Note: the PDK is modified. The flow below ran on IHP SG13G2 with a modified .lib file, in which the cells' delays, pin capacitances and power were randomly rescaled. The results are therefore not those of the original IHP SG13G2. The other PDK files (.lef, .gds, wire RC) are unchanged.

`src/rtl/xpmwrap_tdpram_be.sv`:
```
// Single-clock true-dual-port RAM with byte enables, a configurable read pipeline,
// cross-port collision detection and a post-reset clear sequencer.
module xpmwrap_tdpram_be #(
   parameter int ADDR_WIDTH     = 6,
   parameter int DATA_WIDTH     = 32,
   parameter int BYTE_WIDTH     = 8,
   parameter int READ_LATENCY   = 2,
   parameter int WRITE_MODE     = 0,
   parameter int CLEAR_ON_RESET = 1,
   parameter int CNT_WIDTH      = 16
) (
   input  logic                             clk,
   input  logic                             rstn,
   input  logic                             ena,
   input  logic [DATA_WIDTH/BYTE_WIDTH-1:0] wea,
   input  logic [ADDR_WIDTH-1:0]            addra,
   input  logic [DATA_WIDTH-1:0]            dina,
   output logic [DATA_WIDTH-1:0]            douta,
   output logic                             douta_valid,
   input  logic                             enb,
   input  logic [DATA_WIDTH/BYTE_WIDTH-1:0] web,
   input  logic [ADDR_WIDTH-1:0]            addrb,
   input  logic [DATA_WIDTH-1:0]            dinb,
   output logic [DATA_WIDTH-1:0]            doutb,
   output logic                             doutb_valid,
   output logic                             init_busy,
   output logic                             collision,
   output logic [CNT_WIDTH-1:0]             collision_count
);

   localparam int NB    = DATA_WIDTH / BYTE_WIDTH;
   localparam int DEPTH = 2 ** ADDR_WIDTH;

   typedef logic [ADDR_WIDTH-1:0] addr_t;
   typedef logic [DATA_WIDTH-1:0] word_t;
   typedef logic [NB-1:0]         be_t;
   typedef enum logic {ST_CLEAR, ST_READY} state_t;

   state_t state, state_nxt;
   addr_t  clr_ptr, clr_ptr_nxt;
   logic   init_busy_nxt;
   logic   ready;

   word_t  mem [DEPTH];

   // Index 0 is port A, index 1 is port B.
   logic   p_act  [2];
   be_t    p_we   [2];
   addr_t  p_addr [2];
   word_t  p_din  [2];
   word_t  p_rd   [2];
   logic   coll_nxt;

   word_t                   pipe_d [2][READ_LATENCY];
   logic [READ_LATENCY-1:0] pipe_v [2];

   function automatic word_t merge(input word_t old_w, input word_t new_w, input be_t be);
      word_t res;
      res = old_w;
      for (int i = 0; i < NB; i++)
         if (be[i]) res[i*BYTE_WIDTH +: BYTE_WIDTH] = new_w[i*BYTE_WIDTH +: BYTE_WIDTH];
      return res;
   endfunction

   // ---------------------------------------------------------------- clear FSM
   // NOTE: sequential state uses non-blocking (<=) so every register samples pre-edge values.
   always_ff @(posedge clk or negedge rstn) begin
      if (!rstn) begin
         state     <= (CLEAR_ON_RESET != 0) ? ST_CLEAR : ST_READY;
         clr_ptr   <= '0;
         init_busy <= (CLEAR_ON_RESET != 0);
      end else begin
         state     <= state_nxt;
         clr_ptr   <= clr_ptr_nxt;
         init_busy <= init_busy_nxt;
      end
   end

   // NOTE: every output of this block gets a default first, so no path can infer a latch.
   always_comb begin
      state_nxt     = state;
      clr_ptr_nxt   = clr_ptr;
      init_busy_nxt = init_busy;
      unique case (state)
         ST_CLEAR: begin
            clr_ptr_nxt = clr_ptr + addr_t'(1);
            if (clr_ptr == addr_t'(DEPTH - 1)) begin
               state_nxt     = ST_READY;
               init_busy_nxt = 1'b0;
               clr_ptr_nxt   = '0;
            end
         end
         ST_READY: init_busy_nxt = 1'b0;
         default:  state_nxt     = ST_READY;
      endcase
   end

   assign ready = (state == ST_READY);

   // ------------------------------------------------------------ port requests
   always_comb begin
      p_act[0]  = ready & ena;
      p_act[1]  = ready & enb;
      p_addr[0] = addra;
      p_addr[1] = addrb;
      p_din[0]  = dina;
      p_din[1]  = dinb;
      p_we[0]   = p_act[0] ? wea : '0;
      p_we[1]   = p_act[1] ? web : '0;
      // Only a port's own write is ever forwarded; the other port's write is never visible.
      for (int p = 0; p < 2; p++)
         p_rd[p] = (WRITE_MODE != 0) ? merge(mem[p_addr[p]], p_din[p], p_we[p])
                                     : mem[p_addr[p]];
      coll_nxt = p_act[0] & p_act[1] & (addra == addrb) & ((|p_we[0]) | (|p_we[1]));
   end

   // -------------------------------------------------------------- storage array
   // NOTE: the array has no reset so it maps onto block RAM; the clear FSM zeroes it instead.
   always_ff @(posedge clk) begin
      if (!ready) begin
         mem[clr_ptr] <= '0;
      end else begin
         // Port B is issued first so port A's lanes are the last assignment and win.
         for (int p = 1; p >= 0; p--)
            for (int i = 0; i < NB; i++)
               if (p_we[p][i])
                  mem[p_addr[p]][i*BYTE_WIDTH +: BYTE_WIDTH] <= p_din[p][i*BYTE_WIDTH +: BYTE_WIDTH];
      end
   end

   // ------------------------------------------------------------- read pipeline
   // Data stages only advance behind a valid, so the last stage holds between strobes.
   always_ff @(posedge clk or negedge rstn) begin
      if (!rstn) begin
         for (int p = 0; p < 2; p++) begin
            pipe_v[p] <= '0;
            for (int s = 0; s < READ_LATENCY; s++) pipe_d[p][s] <= '0;
         end
      end else begin
         for (int p = 0; p < 2; p++) begin
            pipe_v[p][0] <= p_act[p];
            if (p_act[p]) pipe_d[p][0] <= p_rd[p];
            for (int s = 1; s < READ_LATENCY; s++) begin
               pipe_v[p][s] <= pipe_v[p][s-1];
               if (pipe_v[p][s-1]) pipe_d[p][s] <= pipe_d[p][s-1];
            end
         end
      end
   end

   assign douta       = pipe_d[0][READ_LATENCY-1];
   assign douta_valid = pipe_v[0][READ_LATENCY-1];
   assign doutb       = pipe_d[1][READ_LATENCY-1];
   assign doutb_valid = pipe_v[1][READ_LATENCY-1];

   // ------------------------------------------------------- collision tracking
   always_ff @(posedge clk or negedge rstn) begin
      if (!rstn) begin
         collision       <= 1'b0;
         collision_count <= '0;
      end else begin
         collision <= coll_nxt;
         if (coll_nxt && (collision_count != '1))
            collision_count <= collision_count + CNT_WIDTH'(1);
      end
   end

endmodule
```
`config.mk`:
```
export PLATFORM = ihp-sg13g2
export DESIGN_NAME = xpmwrap_tdpram_be
export DESIGN_NICKNAME = d
export VERILOG_FILES = /design/src/rtl/xpmwrap_tdpram_be.sv
export SDC_FILE = /design/constraint.sdc
export NUM_CORES = 2
export LEC_CHECK = 0
export BUFFER_PORTS_ARGS = -buffer_cell sg13g2_buf_2
export CAP_MARGIN = 0
export CORE_MARGIN = 22
export CORE_UTILIZATION = 55
export CTS_CLUSTER_DIAMETER = 30
export DETAILED_ROUTE_END_ITERATION = 10
export LIB_FILES = /design/modified/sg13g2_stdcell_typ_1p20V_25C.lib
export PLACE_DENSITY = 0.8
export SETUP_SLACK_MARGIN = 0.3
export SLEW_MARGIN = 25
export SYNTH_ARGS = -nofsm -noshare
export SYNTH_HDL_FRONTEND = slang
export SYNTH_SLANG_ARGS = --single-unit
```
`constraint.sdc`:
```
create_clock -name clk -period 3.2 [get_ports clk]
set_input_delay 0.16 -clock clk [delete_from_list [all_inputs] [get_ports clk]]
set_output_delay 0.16 -clock clk [all_outputs]
set_load 0.03 [all_outputs]
```
`ihp-sg13g2_excerpts/config.mk`:
```
# Some lines of ihp-sg13g2/config.mk
# The design's config.mk overrides what is set with ?=.
export DONT_USE_CELLS += \
sg13g2_lgcp_1 \
sg13g2_sighold \
sg13g2_slgcp_1 \
sg13g2_dfrbp_2
export IO_PLACER_V ?= Metal2
export IO_PLACER_H ?= Metal3
export CORE_MARGIN ?= 17.5
export PLACE_DENSITY ?= 0.65
export MIN_ROUTING_LAYER    ?= Metal2
export MAX_ROUTING_LAYER    ?= Metal5
```
`ihp-sg13g2_excerpts/tech.lef`:
```
# Some lines of ihp-sg13g2/lef/sg13g2_tech.lef
LAYER Metal1
  TYPE ROUTING ;
  DIRECTION HORIZONTAL ;
  PITCH 0.42 ;
  WIDTH 0.16 ;
END Metal1
LAYER Metal2
  TYPE ROUTING ;
  DIRECTION VERTICAL ;
  PITCH 0.48 ;
  WIDTH 0.20 ;
END Metal2
LAYER Metal3
  TYPE ROUTING ;
  DIRECTION HORIZONTAL ;
  PITCH 0.42 ;
  WIDTH 0.20 ;
END Metal3
LAYER Metal4
  TYPE ROUTING ;
  DIRECTION VERTICAL ;
  PITCH 0.48 ;
  WIDTH 0.20 ;
END Metal4
LAYER Metal5
  TYPE ROUTING ;
  DIRECTION HORIZONTAL ;
  PITCH 0.42 ;
  WIDTH 0.20 ;
END Metal5
# Some lines of ihp-sg13g2/lef/sg13g2_stdcell.lef
SITE CoreSite
  CLASS CORE ;
  SIZE 0.48 BY 3.78 ;
END CoreSite
```
`ihp-sg13g2_excerpts/setRC.tcl`:
```
# Some lines of ihp-sg13g2/setRC.tcl
# Resistance in kohm and capacitance in pF, per um of wire. Final timing uses extracted values instead.
set_layer_rc -layer Metal2 -resistance 2.53519E-03 -capacitance 1.69121E-04
set_layer_rc -layer Metal3 -resistance 1.54329E-03 -capacitance 1.82832E-04
set_layer_rc -layer Metal4 -resistance 6.31424E-04 -capacitance 1.66454E-04
set_layer_rc -layer Metal5 -resistance 6.84051E-04 -capacitance 8.57431E-05
set_wire_rc -signal -resistance 2.07259E-03 -capacitance 1.73072E-04
set_wire_rc -clock -resistance 2.48603E-03 -capacitance 1.44812E-04
```
`ihp-sg13g2_excerpts/modified/cells.lib`:
```
/* modified .lib (not the original values) */
/* Excerpt of the modified library that the flow read. It holds, for a selection of cell families,
   the type with the most instances after synthesis. Some cells of the worst setup path after
   synthesis are included. Delay tables are given for some arcs of that path, cut to the rows and
   columns near its slews and loads. Of an arc's conditions, only those that set its delay on the
   path are kept. The other tables are samples, cut to their first index points. Everything else is
   left out. */
/* /design/modified/sg13g2_stdcell_typ_1p20V_25C.lib (modified) */
library (sg13g2_stdcell_typ_1p20V_25C) {
  delay_model : table_lookup;
  capacitive_load_unit (1,pf);
  leakage_power_unit : "1pW";
  time_unit : "1ns";
  voltage_unit : "1V";
  nom_voltage : 1.2;
  power_lut_template (POWER_7x7ds1) {
    variable_1 : input_transition_time;
    variable_2 : total_output_net_capacitance;
  }
  lu_table_template (TIMING_DELAY_7x7ds1) {
    variable_1 : input_net_transition;
    variable_2 : total_output_net_capacitance;
  }
  power_lut_template (passive_POWER_7x1ds1) {
    variable_1 : input_transition_time;
  }
  cell (sg13g2_a21oi_2) {
    area : 14.5152;
    pin (Y) {
      direction : "output";
      function : "!((A1*A2)+B1)";
      max_capacitance : 0.6;
      timing () {
        related_pin : "A1";
        timing_sense : negative_unate;
        timing_type : combinational;
        cell_fall (TIMING_DELAY_7x7ds1) {
          index_1 ("0.0186, 0.0966, 0.174");
          index_2 ("0.001, 0.0468");
          values ( \
            "0.0581121, 0.215143", \
            "0.102595, 0.282813", \
            "0.129871, 0.342107" \
          );
        }
      }
    }
    pin (A1) {
      direction : "input";
      capacitance : 0.00575491;
    }
    pin (A2) {
      direction : "input";
      capacitance : 0.00601948;
    }
    pin (B1) {
      direction : "input";
      capacitance : 0.00558371;
    }
  }
  cell (sg13g2_a22oi_1) {
    area : 10.8486;
    cell_leakage_power : 287.451;
    pin (Y) {
      direction : "output";
      function : "!((A1*A2)+(B1*B2))";
      max_capacitance : 0.3;
    }
    pin (A1) {
      direction : "input";
      capacitance : 0.00307257;
    }
    pin (A2) {
      direction : "input";
      capacitance : 0.00306473;
    }
    pin (B1) {
      direction : "input";
      capacitance : 0.00300749;
    }
    pin (B2) {
      direction : "input";
      capacitance : 0.00298524;
    }
  }
  cell (sg13g2_and2_1) {
    area : 9.072;
    cell_leakage_power : 158.251;
    pin (X) {
      direction : "output";
      function : "(A*B)";
      max_capacitance : 0.3;
      timing () {
        related_pin : "A";
        timing_sense : positive_unate;
        timing_type : combinational;
        cell_rise (TIMING_DELAY_7x7ds1) {
          index_1 ("0.0186, 0.0966");
          index_2 ("0.001, 0.0234");
          values ( \
            "0.107402, 0.218833", \
            "0.159549, 0.272557" \
          );
        }
      }
    }
    pin (A) {
      direction : "input";
      capacitance : 0.00216118;
    }
    pin (B) {
      direction : "input";
      capacitance : 0.0021557;
    }
  }
  cell (sg13g2_buf_4) {
    area : 14.5152;
    cell_leakage_power : 371.089;
    pin (X) {
      direction : "output";
      function : "A";
      max_capacitance : 1.2;
      timing () {
        related_pin : "A";
        timing_sense : positive_unate;
        timing_type : combinational;
        cell_fall (TIMING_DELAY_7x7ds1) {
          index_1 ("0.0186, 0.0966");
          index_2 ("0.001, 0.0936");
          values ( \
            "0.0799291, 0.162107", \
            "0.127802, 0.21127" \
          );
        }
      }
      internal_power () {
        related_pin : "A";
        rise_power (POWER_7x7ds1) {
          index_1 ("0.0186, 0.0966, 0.174");
          index_2 ("0.001, 0.0936, 0.156");
          values ( \
            "0.0102249, 0.0112344, 0.0113148", \
            "0.0100751, 0.0107792, 0.0109531", \
            "0.0102325, 0.0106352, 0.0107434" \
          );
        }
      }
    }
    pin (A) {
      direction : "input";
      capacitance : 0.00362811;
    }
  }
  cell (sg13g2_dfrbpq_1) {
    area : 48.9888;
    cell_leakage_power : 964.875;
    pin (Q) {
      direction : "output";
      function : "IQ";
      max_capacitance : 0.3;
      timing () {
        related_pin : "CLK";
        timing_sense : non_unate;
        timing_type : rising_edge;
        cell_rise (TIMING_DELAY_7x7ds1) {
          index_1 ("0.0186, 0.0966, 0.174");
          index_2 ("0.001, 0.0234");
          values ( \
            "0.146933, 0.208263", \
            "0.18225, 0.24412", \
            "0.206379, 0.268135" \
          );
        }
      }
    }
    pin (CLK) {
      direction : "input";
      capacitance : 0.00268659;
      internal_power () {
        rise_power (passive_POWER_7x1ds1) {
          index_1 ("0.0186, 0.0966, 0.174");
          values ( \
            "0.0100526, 0.00970106, 0.00972508" \
          );
        }
      }
    }
    pin (D) {
      direction : "input";
      capacitance : 0.00137703;
    }
    pin (RESET_B) {
      direction : "input";
      capacitance : 0.00493406;
    }
    ff (IQ,IQN) {
      clear : "RESET_B'";
      clocked_on : "CLK";
      next_state : "D";
    }
  }
  cell (sg13g2_inv_1) {
    area : 5.4432;
    cell_leakage_power : 81.2741;
    pin (Y) {
      direction : "output";
      function : "!(A)";
      max_capacitance : 0.3;
    }
    pin (A) {
      direction : "input";
      capacitance : 0.00260938;
    }
  }
  cell (sg13g2_inv_8) {
    area : 18.144;
    pin (Y) {
      direction : "output";
      function : "!(A)";
      max_capacitance : 2.4;
      timing () {
        related_pin : "A";
        timing_sense : negative_unate;
        timing_type : combinational;
        cell_rise (TIMING_DELAY_7x7ds1) {
          index_1 ("0.0186, 0.0966");
          index_2 ("0.001, 0.1872");
          values ( \
            "0.0243342, 0.126096", \
            "0.0447739, 0.189252" \
          );
        }
      }
    }
    pin (A) {
      direction : "input";
      capacitance : 0.0204301;
    }
  }
  cell (sg13g2_mux2_1) {
    area : 18.144;
    cell_leakage_power : 253.729;
    pin (X) {
      direction : "output";
      function : "(!S*A0)+(S*A1)";
      max_capacitance : 0.3;
      timing () {
        related_pin : "S";
        timing_sense : negative_unate;
        timing_type : combinational;
        when : "(A0 * !A1)";
        cell_fall (TIMING_DELAY_7x7ds1) {
          index_1 ("0.0186, 0.0966");
          index_2 ("0.001, 0.0234, 0.039");
          values ( \
            "0.124746, 0.184216, 0.21673", \
            "0.154793, 0.214197, 0.246821" \
          );
        }
      }
      internal_power () {
        related_pin : "S";
        rise_power (POWER_7x7ds1) {
          index_1 ("0.0186, 0.0966");
          index_2 ("0.001, 0.0234");
          values ( \
            "0.00453838, 0.00472868", \
            "0.00449272, 0.00467336" \
          );
        }
      }
    }
    pin (A0) {
      direction : "input";
      capacitance : 0.0020298;
    }
    pin (A1) {
      direction : "input";
      capacitance : 0.00210577;
    }
    pin (S) {
      direction : "input";
      capacitance : 0.00368673;
    }
  }
  cell (sg13g2_nand2_1) {
    area : 7.2576;
    cell_leakage_power : 86.9328;
    pin (Y) {
      direction : "output";
      function : "!(A*B)";
      max_capacitance : 0.3;
    }
    pin (A) {
      direction : "input";
      capacitance : 0.00199129;
    }
    pin (B) {
      direction : "input";
      capacitance : 0.0020549;
    }
  }
  cell (sg13g2_nand2_2) {
    area : 10.8864;
    pin (Y) {
      direction : "output";
      function : "!(A*B)";
      max_capacitance : 0.6;
      timing () {
        related_pin : "A";
        timing_sense : negative_unate;
        timing_type : combinational;
        cell_fall (TIMING_DELAY_7x7ds1) {
          index_1 ("0.0186, 0.0966");
          index_2 ("0.001, 0.0468, 0.078");
          values ( \
            "0.0316453, 0.146475, 0.222283", \
            "0.0554772, 0.193669, 0.270398" \
          );
        }
      }
    }
    pin (A) {
      direction : "input";
      capacitance : 0.00385822;
    }
    pin (B) {
      direction : "input";
      capacitance : 0.00394206;
    }
  }
  cell (sg13g2_nor2_1) {
    area : 7.2576;
    cell_leakage_power : 87.8989;
    pin (Y) {
      direction : "output";
      function : "!(A+B)";
      max_capacitance : 0.3;
    }
    pin (A) {
      direction : "input";
      capacitance : 0.00270621;
    }
    pin (B) {
      direction : "input";
      capacitance : 0.00259796;
    }
  }
  cell (sg13g2_nor2_2) {
    area : 10.8864;
    pin (Y) {
      direction : "output";
      function : "!(A+B)";
      max_capacitance : 0.3;
      timing () {
        related_pin : "A";
        timing_sense : negative_unate;
        timing_type : combinational;
        cell_rise (TIMING_DELAY_7x7ds1) {
          index_1 ("0.0186, 0.0966, 0.174");
          index_2 ("0.001, 0.0234");
          values ( \
            "0.0342733, 0.0923966", \
            "0.0545734, 0.119101", \
            "0.0648936, 0.139835" \
          );
        }
      }
    }
    pin (A) {
      direction : "input";
      capacitance : 0.00516495;
    }
    pin (B) {
      direction : "input";
      capacitance : 0.00498784;
    }
  }
  cell (sg13g2_o21ai_1) {
    area : 9.072;
    cell_leakage_power : 291.272;
    pin (Y) {
      direction : "output";
      function : "!((A1+A2)*B1)";
      max_capacitance : 0.3;
      timing () {
        related_pin : "A1";
        timing_sense : negative_unate;
        timing_type : combinational;
        cell_rise (TIMING_DELAY_7x7ds1) {
          index_1 ("0.0186, 0.0966, 0.174");
          index_2 ("0.001, 0.0234, 0.039");
          values ( \
            "0.0715204, 0.239281, 0.354153", \
            "0.102023, 0.273954, 0.389129", \
            "0.121856, 0.303629, 0.419225" \
          );
        }
      }
    }
    pin (A1) {
      direction : "input";
      capacitance : 0.00296696;
    }
    pin (A2) {
      direction : "input";
      capacitance : 0.00293973;
    }
    pin (B1) {
      direction : "input";
      capacitance : 0.00282447;
    }
  }
  cell (sg13g2_or2_1) {
    area : 9.072;
    cell_leakage_power : 136.725;
    pin (X) {
      direction : "output";
      function : "(A+B)";
      max_capacitance : 0.3;
    }
    pin (A) {
      direction : "input";
      capacitance : 0.00227125;
    }
    pin (B) {
      direction : "input";
      capacitance : 0.00211335;
    }
  }
  cell (sg13g2_or3_1) {
    area : 12.7008;
    pin (X) {
      direction : "output";
      function : "(A+B+C)";
      max_capacitance : 0.3;
      timing () {
        related_pin : "B";
        timing_sense : positive_unate;
        timing_type : combinational;
        cell_fall (TIMING_DELAY_7x7ds1) {
          index_1 ("0.0186, 0.0966");
          index_2 ("0.001, 0.0234, 0.039");
          values ( \
            "0.156291, 0.247775, 0.293938", \
            "0.190652, 0.282463, 0.329124" \
          );
        }
      }
    }
    pin (A) {
      direction : "input";
      capacitance : 0.00238669;
    }
    pin (B) {
      direction : "input";
      capacitance : 0.00232542;
    }
    pin (C) {
      direction : "input";
      capacitance : 0.00221083;
    }
  }
  cell (sg13g2_tiehi) {
    area : 7.2576;
    cell_leakage_power : 64.4534;
    pin (L_HI) {
      direction : "output";
      function : "1";
    }
  }
  cell (sg13g2_xnor2_1) {
    area : 14.5152;
    cell_leakage_power : 249.302;
    pin (Y) {
      direction : "output";
      function : "!(A^B)";
      max_capacitance : 0.3;
      timing () {
        related_pin : "A";
        timing_sense : non_unate;
        timing_type : combinational;
        cell_rise (TIMING_DELAY_7x7ds1) {
          index_1 ("0.0186, 0.0966");
          index_2 ("0.001, 0.0234, 0.039");
          values ( \
            "0.0892096, 0.305721, 0.453209", \
            "0.134378, 0.358476, 0.506562" \
          );
        }
      }
    }
    pin (A) {
      direction : "input";
      capacitance : 0.00505961;
    }
    pin (B) {
      direction : "input";
      capacitance : 0.00457948;
    }
  }
}
```
Results with the modified .lib:
# [Yosys cells after proc, flatten, opt, wreduce, memory -nomap -nowiden]
# Memory sizes are Yosys's and may differ from the RTL's. A register that Yosys moved wholly into a read port is not among the register bits.
# Cells that the tools add are included.
[word_totals] ff_bits=93 latch_bits=0 mem_bits_rw=2048 romBits=0 input_bits=88 out_inout_bits=84 memories=1
[classes] addsub=2 multipliers=0 n_div=0 n_lt_le_gt_ge=0 n_eq_ne=4 shifts=0 mux=35 bitwise_logic=7 n_reduce_logical=6
[memory_table] name="mem" depth=64 width=32 read_ports=2 rd_ports_with_merged_regs=2 write_ports=2 line_no="44" rtl="word_t mem [DEPTH];"
[ops] operator="32-bit 2-to-1 mux" n=1
[ops] operator="32-bit OR reduction" n=1
[ops] operator="1-bit 2-to-1 mux" n=28
[ops] operator="16-bit by 1-bit adder with 16-bit output, second input constant" n=1
[ops] operator="16-bit inequality test, second input constant" n=1
[ops] operator="4-bit 2-to-1 mux" n=3
[ops] operator="6-bit 2-to-1 mux" n=2
[ops] operator="4-bit OR reduction" n=2
[ops] operator="6-bit by 1-bit adder with 6-bit output, second input constant" n=1
[ops] operator="6-bit equality test" n=1
[ops] operator="6-bit equality test, second input constant" n=1
[ops] operator="1-bit AND" n=5
[ops] operator="1-bit zero test" n=2
[ops] operator="2-bit inequality test, second input constant" n=1
[ops] operator="1-bit case mux with 2 select lines" n=1
[ops] operator="1-bit logical AND" n=1
[ops] operator="1-bit NOT" n=1
[ops] operator="1-bit OR" n=1

# [Longest topological paths before layout]
[depth] ltp_word=7 depth_mapped=14 ltp_nobuf=7

# [Least setup slack after synthesis]
# No wires, ideal clock.
[synth_timing] kind="reg-to-reg" startpoint="register state, in the netlist ready" endpoint="memory mem[62][31] (netlist bit)" arrival_time_ps=1580 t_required_ps=3086 path_slack_ps=1506 stages_incl_launch_ff=15 period_less_slack_ps=1694 cell_sequence="dfrbpq_1 > buf_8 > nand2_2 > buf_8 > inv_8 > buf_16 > a21oi_2 > buf_8 > or3_1 > buf_4 > buf_8 > nor2_2 > buf_8 > mux2_1 > mux2_1"
[synth_lines] item="start, declared" line_no="39" rtl="state_t state, state_nxt;"
[synth_lines] item="start signal, assigned" line_no="69" rtl="state <= (CLEAR_ON_RESET != 0) ? ST_CLEAR : ST_READY;"
[synth_lines] item="start signal, assigned" line_no="73" rtl="state <= state_nxt;"
[synth_lines] item="end, declared" line_no="44"

# [Cells and area after synthesis, for the excerpt's cell types]
[synth_cells_by_type] cell_type="mux2_1" n=4599 area_um2=83444.3
[synth_cells_by_type] cell_type="dfrbpq_1" n=2205 area_um2=108020.3
[synth_cells_by_type] cell_type="buf_4" n=682 area_um2=9899.4
[synth_cells_by_type] cell_type="a22oi_1" n=386 area_um2=4187.6
[synth_cells_by_type] cell_type="nor2_1" n=385 area_um2=2794.2
[synth_cells_by_type] cell_type="nand2_1" n=283 area_um2=2053.9
[synth_cells_by_type] cell_type="o21ai_1" n=231 area_um2=2095.6
[synth_cells_by_type] cell_type="nand2_2" n=154 area_um2=1676.5
[synth_cells_by_type] cell_type="and2_1" n=103 area_um2=934.4
[synth_cells_by_type] cell_type="inv_1" n=67 area_um2=364.7
[synth_cells_by_type] cell_type="nor2_2" n=36 area_um2=391.9
[synth_cells_by_type] cell_type="or2_1" n=36 area_um2=326.6
[synth_cells_by_type] cell_type="or3_1" n=16 area_um2=203.2
[synth_cells_by_type] cell_type="xnor2_1" n=15 area_um2=217.7
[synth_cells_by_type] cell_type="a21oi_2" n=13 area_um2=188.7
[synth_cells_by_type] cell_type="inv_8" n=1 area_um2=18.1
[synth_cells_by_type] cell_type="tiehi" n=1 area_um2=7.3
[synth_cells_by_type] cell_type="types not in the excerpt (24)" n=2897 area_um2=54236.0
[synth_cells_by_type] cell_type="total" n=12110 area_um2=271060.4

# [Cell delays on the worst setup path before layout]
# No wires, ideal clock.
[synth_path_start] kind="reg-to-reg" launch_clock_arrival_ns=0.0000
[synth_path_arcs] cell_type="dfrbpq_1" arc="CLK to Q" edges="rise to rise" in_slew_ns=0.0000 output_load_pF=0.0085 cell_delay_ns=0.1591
[synth_path_arcs] cell_type="buf_8" arc="A to X" edges="rise to rise" in_slew_ns=0.0433 output_load_pF=0.0210 cell_delay_ns=0.0969
[synth_path_arcs] cell_type="nand2_2" arc="A to Y" edges="rise to fall" in_slew_ns=0.0322 output_load_pF=0.0082 cell_delay_ns=0.0546
[synth_path_arcs] cell_type="buf_8" arc="A to X" edges="fall to fall" in_slew_ns=0.0447 output_load_pF=0.0457 cell_delay_ns=0.1169
[synth_path_arcs] cell_type="inv_8" arc="A to Y" edges="fall to rise" in_slew_ns=0.0426 output_load_pF=0.0170 cell_delay_ns=0.0405
[synth_path_arcs] cell_type="buf_16" arc="A to X" edges="rise to rise" in_slew_ns=0.0309 output_load_pF=0.0270 cell_delay_ns=0.0858
[synth_path_arcs] cell_type="a21oi_2" arc="A1 to Y" edges="rise to fall" in_slew_ns=0.0273 output_load_pF=0.0082 cell_delay_ns=0.0883
[synth_path_arcs] cell_type="buf_8" arc="A to X" edges="fall to fall" in_slew_ns=0.0793 output_load_pF=0.0270 cell_delay_ns=0.1296
[synth_path_arcs] cell_type="or3_1" arc="B to X" edges="fall to fall" in_slew_ns=0.0354 output_load_pF=0.0035 cell_delay_ns=0.1738
[synth_path_arcs] cell_type="buf_4" arc="A to X" edges="fall to fall" in_slew_ns=0.0460 output_load_pF=0.0219 cell_delay_ns=0.1154
[synth_path_arcs] cell_type="buf_8" arc="A to X" edges="fall to fall" in_slew_ns=0.0415 output_load_pF=0.0517 cell_delay_ns=0.1176
[synth_path_arcs] cell_type="nor2_2" arc="A to Y" edges="fall to rise" in_slew_ns=0.0453 output_load_pF=0.0085 cell_delay_ns=0.0615
[synth_path_arcs] cell_type="buf_8" arc="A to X" edges="rise to rise" in_slew_ns=0.0609 output_load_pF=0.0298 cell_delay_ns=0.1123
[synth_path_arcs] cell_type="mux2_1" arc="S to X" edges="rise to fall" in_slew_ns=0.0385 output_load_pF=0.0020 cell_delay_ns=0.1351
[synth_path_arcs] cell_type="mux2_1" arc="A0 to X" edges="fall to fall" in_slew_ns=0.0300 output_load_pF=0.0014 cell_delay_ns=0.0928
[synth_capture] arrival_time_ns=1.5802 t_required_ns=3.0862 path_slack_ns=1.5060

Results with the modified .lib:
==> results.toml <==
[clock_tree]
clk_pin_slew_ps = 30
tritoncts = "built"
cts_made_buffers = 814
clock_latency_ps = 690
htreeDepth = 7
clk_path_buf_depth = 4
root_buffer = "buf_16"
cts.sinks = 2205

[critical_path]
setup.worst_path.start = "addra[3]"
r2r-start = "ready$_DFF_PN0_"
crit_type = "primary input to flip-flop"
crit_top_cell = "buf_1"
worstPathArrival_ps = 3600
max_stage_delay_ps = 450
crit_fanout = 8
cpMaxStageDelayCell = "dlygate4sd3_1"
required_ps = 3730
critPathLaunchType = "primary input"
critical_path.cell_chain = "dlygate4sd3_1 -> buf_2 -> buf_1 -> nand3b_1 -> buf_2 -> buf_1 -> buf_1 -> buf_1 -> a21oi_1 -> nor4_1 -> a22oi_1"
cp-end-kind = "flip-flop"

[power_and_ir_drop]
pwr-share-clk_pct = 52.0
combPwrFrac_pct = 3.7
p_int_mw = 59.5
power_switching_share_pct = 22.2
peakVddDrop_mv = 7.99
seq_power_share_pct = 44.3
power.density_nw_per_um2 = 234
p_leak_nw = 15600
p_switching_mw = 16.9

[floorplan]
core_um2 = 491000
taps = 0
die_h_um = 746
pin_count = 172
die_area_um2 = 557000
start_util_pct = 55.2
die_x_um = 746
placementRows = 185

[outcome]
violations = "fanout limit"
outcome = "finished, violations left"

[timing]
layout_setup_ws_ps = 123
drv_fanout = 9
fmax_ghz = 0.325
setup_viol = 0
report.final.slew_viol_count = 0
fin_worst_skew_ps = 24.1
fin_crit_sh_pct = 96.1
slew_headroom_pct = 54.7
rsz0062_at_grt = "no"
tightest_slew_ps = 1130
hold_viol = 0
layout_min_cycle_time_ps = 3080

[placed_design]
postPlaceCellArea_um2 = 280000
pre_cts_ws_ps = -92.5
dp.cells = 14386
io_buffers = 171
place_congestion = 0.634
hpwl_um = 626000

[final_layout]
area_growth_pct = 20.8
seq_area_um2 = 108000
final_cell_area_um2 = 327000
mostFrequentLayoutCells = "mux2_1, dfrbpq_1, tiehi"
drive_gt1_share_pct = 13.8
multi_input_area_um2 = 138000
nNetsFinal = 15357
n_fill_cell = 20267
instances_no_fill = 15829
post-route-util_pct = 66.7
layout_commonest_cell = "mux2_1"

[route]
wl_per_cell_um = 54.2
first_pass_iters = 5
wl_metal3_um = 374000
drc_errors = 0
ant_nets = 0
drt_iter0_drc = 14350
viasPerCell = 7.74
vias = 122500
wl_metal2_um = 357000
wl_um = 857000
wl_metal4_um = 108000

[yosys]
synthesis.instances = 12110
syn_area_per_cell_um2 = 22.4
synth_top_area_share_pct = 39.9
synthMuxAreaShare_pct = 41.2
synth-xor-area-share_pct = 0.134
synth-simple-area-share_pct = 4.95
synth_comb_area_leader = "multiplexers"
yosysWarnings = 1
synth_area_leaders = "dfrbpq_1, mux2_1, mux4_1"
synth_area_leader_cell = "dfrbpq_1"
synth.distinct_cells = 41
yosysSeqAreaShare_pct = 39.9
synth-compound-area-share_pct = 4.50
yosys_register_bits = 2205
syn-cell-area_um2 = 271000

[grt]
grt_antenna_before_repair = 8
gr-total-overflow = 0
grt_pass1_vias = 115469
grt_first_pass_wirelength_um = 1160000
track_usage_pct = 19.0
grt_max_degree = 17

[hold_path]
hold_class = "primary input to flip-flop"
hold_start = "dinb[7]"

[flow_run]
maxCapViolations = 0
## area by class of cell
| type | instances | area share, % |
|---|---|---|
| Clock buffer | 1000 | 13.2 |
| Antenna cell | 10 | 0.0166 |
| Sequential cell | 2205 | 33.0 |
| Tie cell | 2048 | 4.54 |
| Timing Repair Buffer | 2137 | 6.25 |
| Clock inverter | 366 | 0.749 |
| Inverter | 74 | 0.134 |
| Multi-Input combinational cell | 7989 | 42.1 |
## logic make-up (layout without fill, tap and decap cells)
group / Yosys count / after routing
mux: 5343 / 5343
flops: 2205 / 2205
buf+inv: 1915 / 3577
simple gates: 1510 / 1510
compound gates: 1111 / 1111
xor+xnor: 25 / 25
other cells: 1 / 2058
## power groups by stage
stage | Sequential (mW) | Combinational, mW | Clock (mW)
5_1_grt | 33.9 | 2.91 | 40.6
6_report | 33.9 | 2.83 | 39.8
3_3_place_gp | 34.2 | 2.55 | 0
2_1_floorplan | 34.2 | 1.64 | 0
3_5_place_dp | 34.2 | 2.56 | 0
4_1_cts | 33.9 | 2.63 | 39.2
## stage by stage
stage	setup TNS, ps	power, mW	hold slack [ps]
6_report	0	76.5	178
5_1_grt	0	77.4	3.52
4_1_cts	0	75.7	19.6
2_1_floorplan	0	35.8	179
3_3_place_gp	-548	36.7	278
3_5_place_dp	-116	36.7	282
## cell usage after synthesis
library cell     n
mux2_1        4599
dfrbpq_1      2205
mux4_1         744
buf_4          682
buf_1          427
buf_2          415
a22oi_1        386
nor2_1         385
buf_8          291
nand2_1        283
o21ai_1        231
a21oi_1        201
a221oi_1       194
nand2_2        154
nand3_1        122
and2_1         103
nand2b_1       101
a21o_1          86
inv_1           67
nor3_1          63
nor4_1          49
nor2b_1         47
nand4_1         38
nor2_2          36
or2_1           36
and4_1          31
buf_16          26
nand3b_1        25
or3_1           16
xnor2_1         15
a21oi_2         13
xor2_1          10
nor3_2           9
and3_1           7
inv_2            3
inv_4            3
or4_1            3
and3_2           1
inv_8            1
nor4_2           1
tiehi            1
## worst paths after layout
check                                           to  slack, ps  cells past startpoint
max                         pipe_d[97]$_DFFE_PN0P_        120                     11
min reg2reg                  douta[13]$_DFFE_PN0P_        290                      1
max reg2reg                 pipe_d[48]$_DFFE_PN0P_        280                      9
min                           mem[20][7]$_DFFE_PP_        180                      5
max in group asynchronous  pipe_d[109]$_DFFE_PN0P_       1990                      4
min in group asynchronous    doutb[27]$_DFFE_PN0P_        360                      2
## worst max-delay path: cells and delay by family
family,cells,cell delay (ps)
buf+inv,7,2370
simple gates,2,580
compound gates,2,470
## sequential cells by signal, indices dropped and copies added, names as in the netlist
signal and cells:
douta_valid 1, mem 2048, doutb 32, collision 1, douta 32, ready 1, collision_count 16, pipe_v 2
clr_ptr 6, doutb_valid 1, init_busy 1, pipe_d 64
## layer usage
layer / vias to the layer above / GRT usage (%) / share of wire, %
Metal4: 945 / 3.76 / 13
Metal3: 10317 / 30.3 / 44
Metal2: 59239 / 42.1 / 42
Metal5: - / 1.03 / 2.2
Metal1: 51999 / - / -
## what timing repair did
item	4_1_cts	5_1_grt
endpoints found under the setup margin	4	13
hold endpoints to repair	803	3
setup buffers	1	1
resized for setup	0	3
pin swaps	1	1
hold buffers	62	3
(Power assumes the default switching activity.)
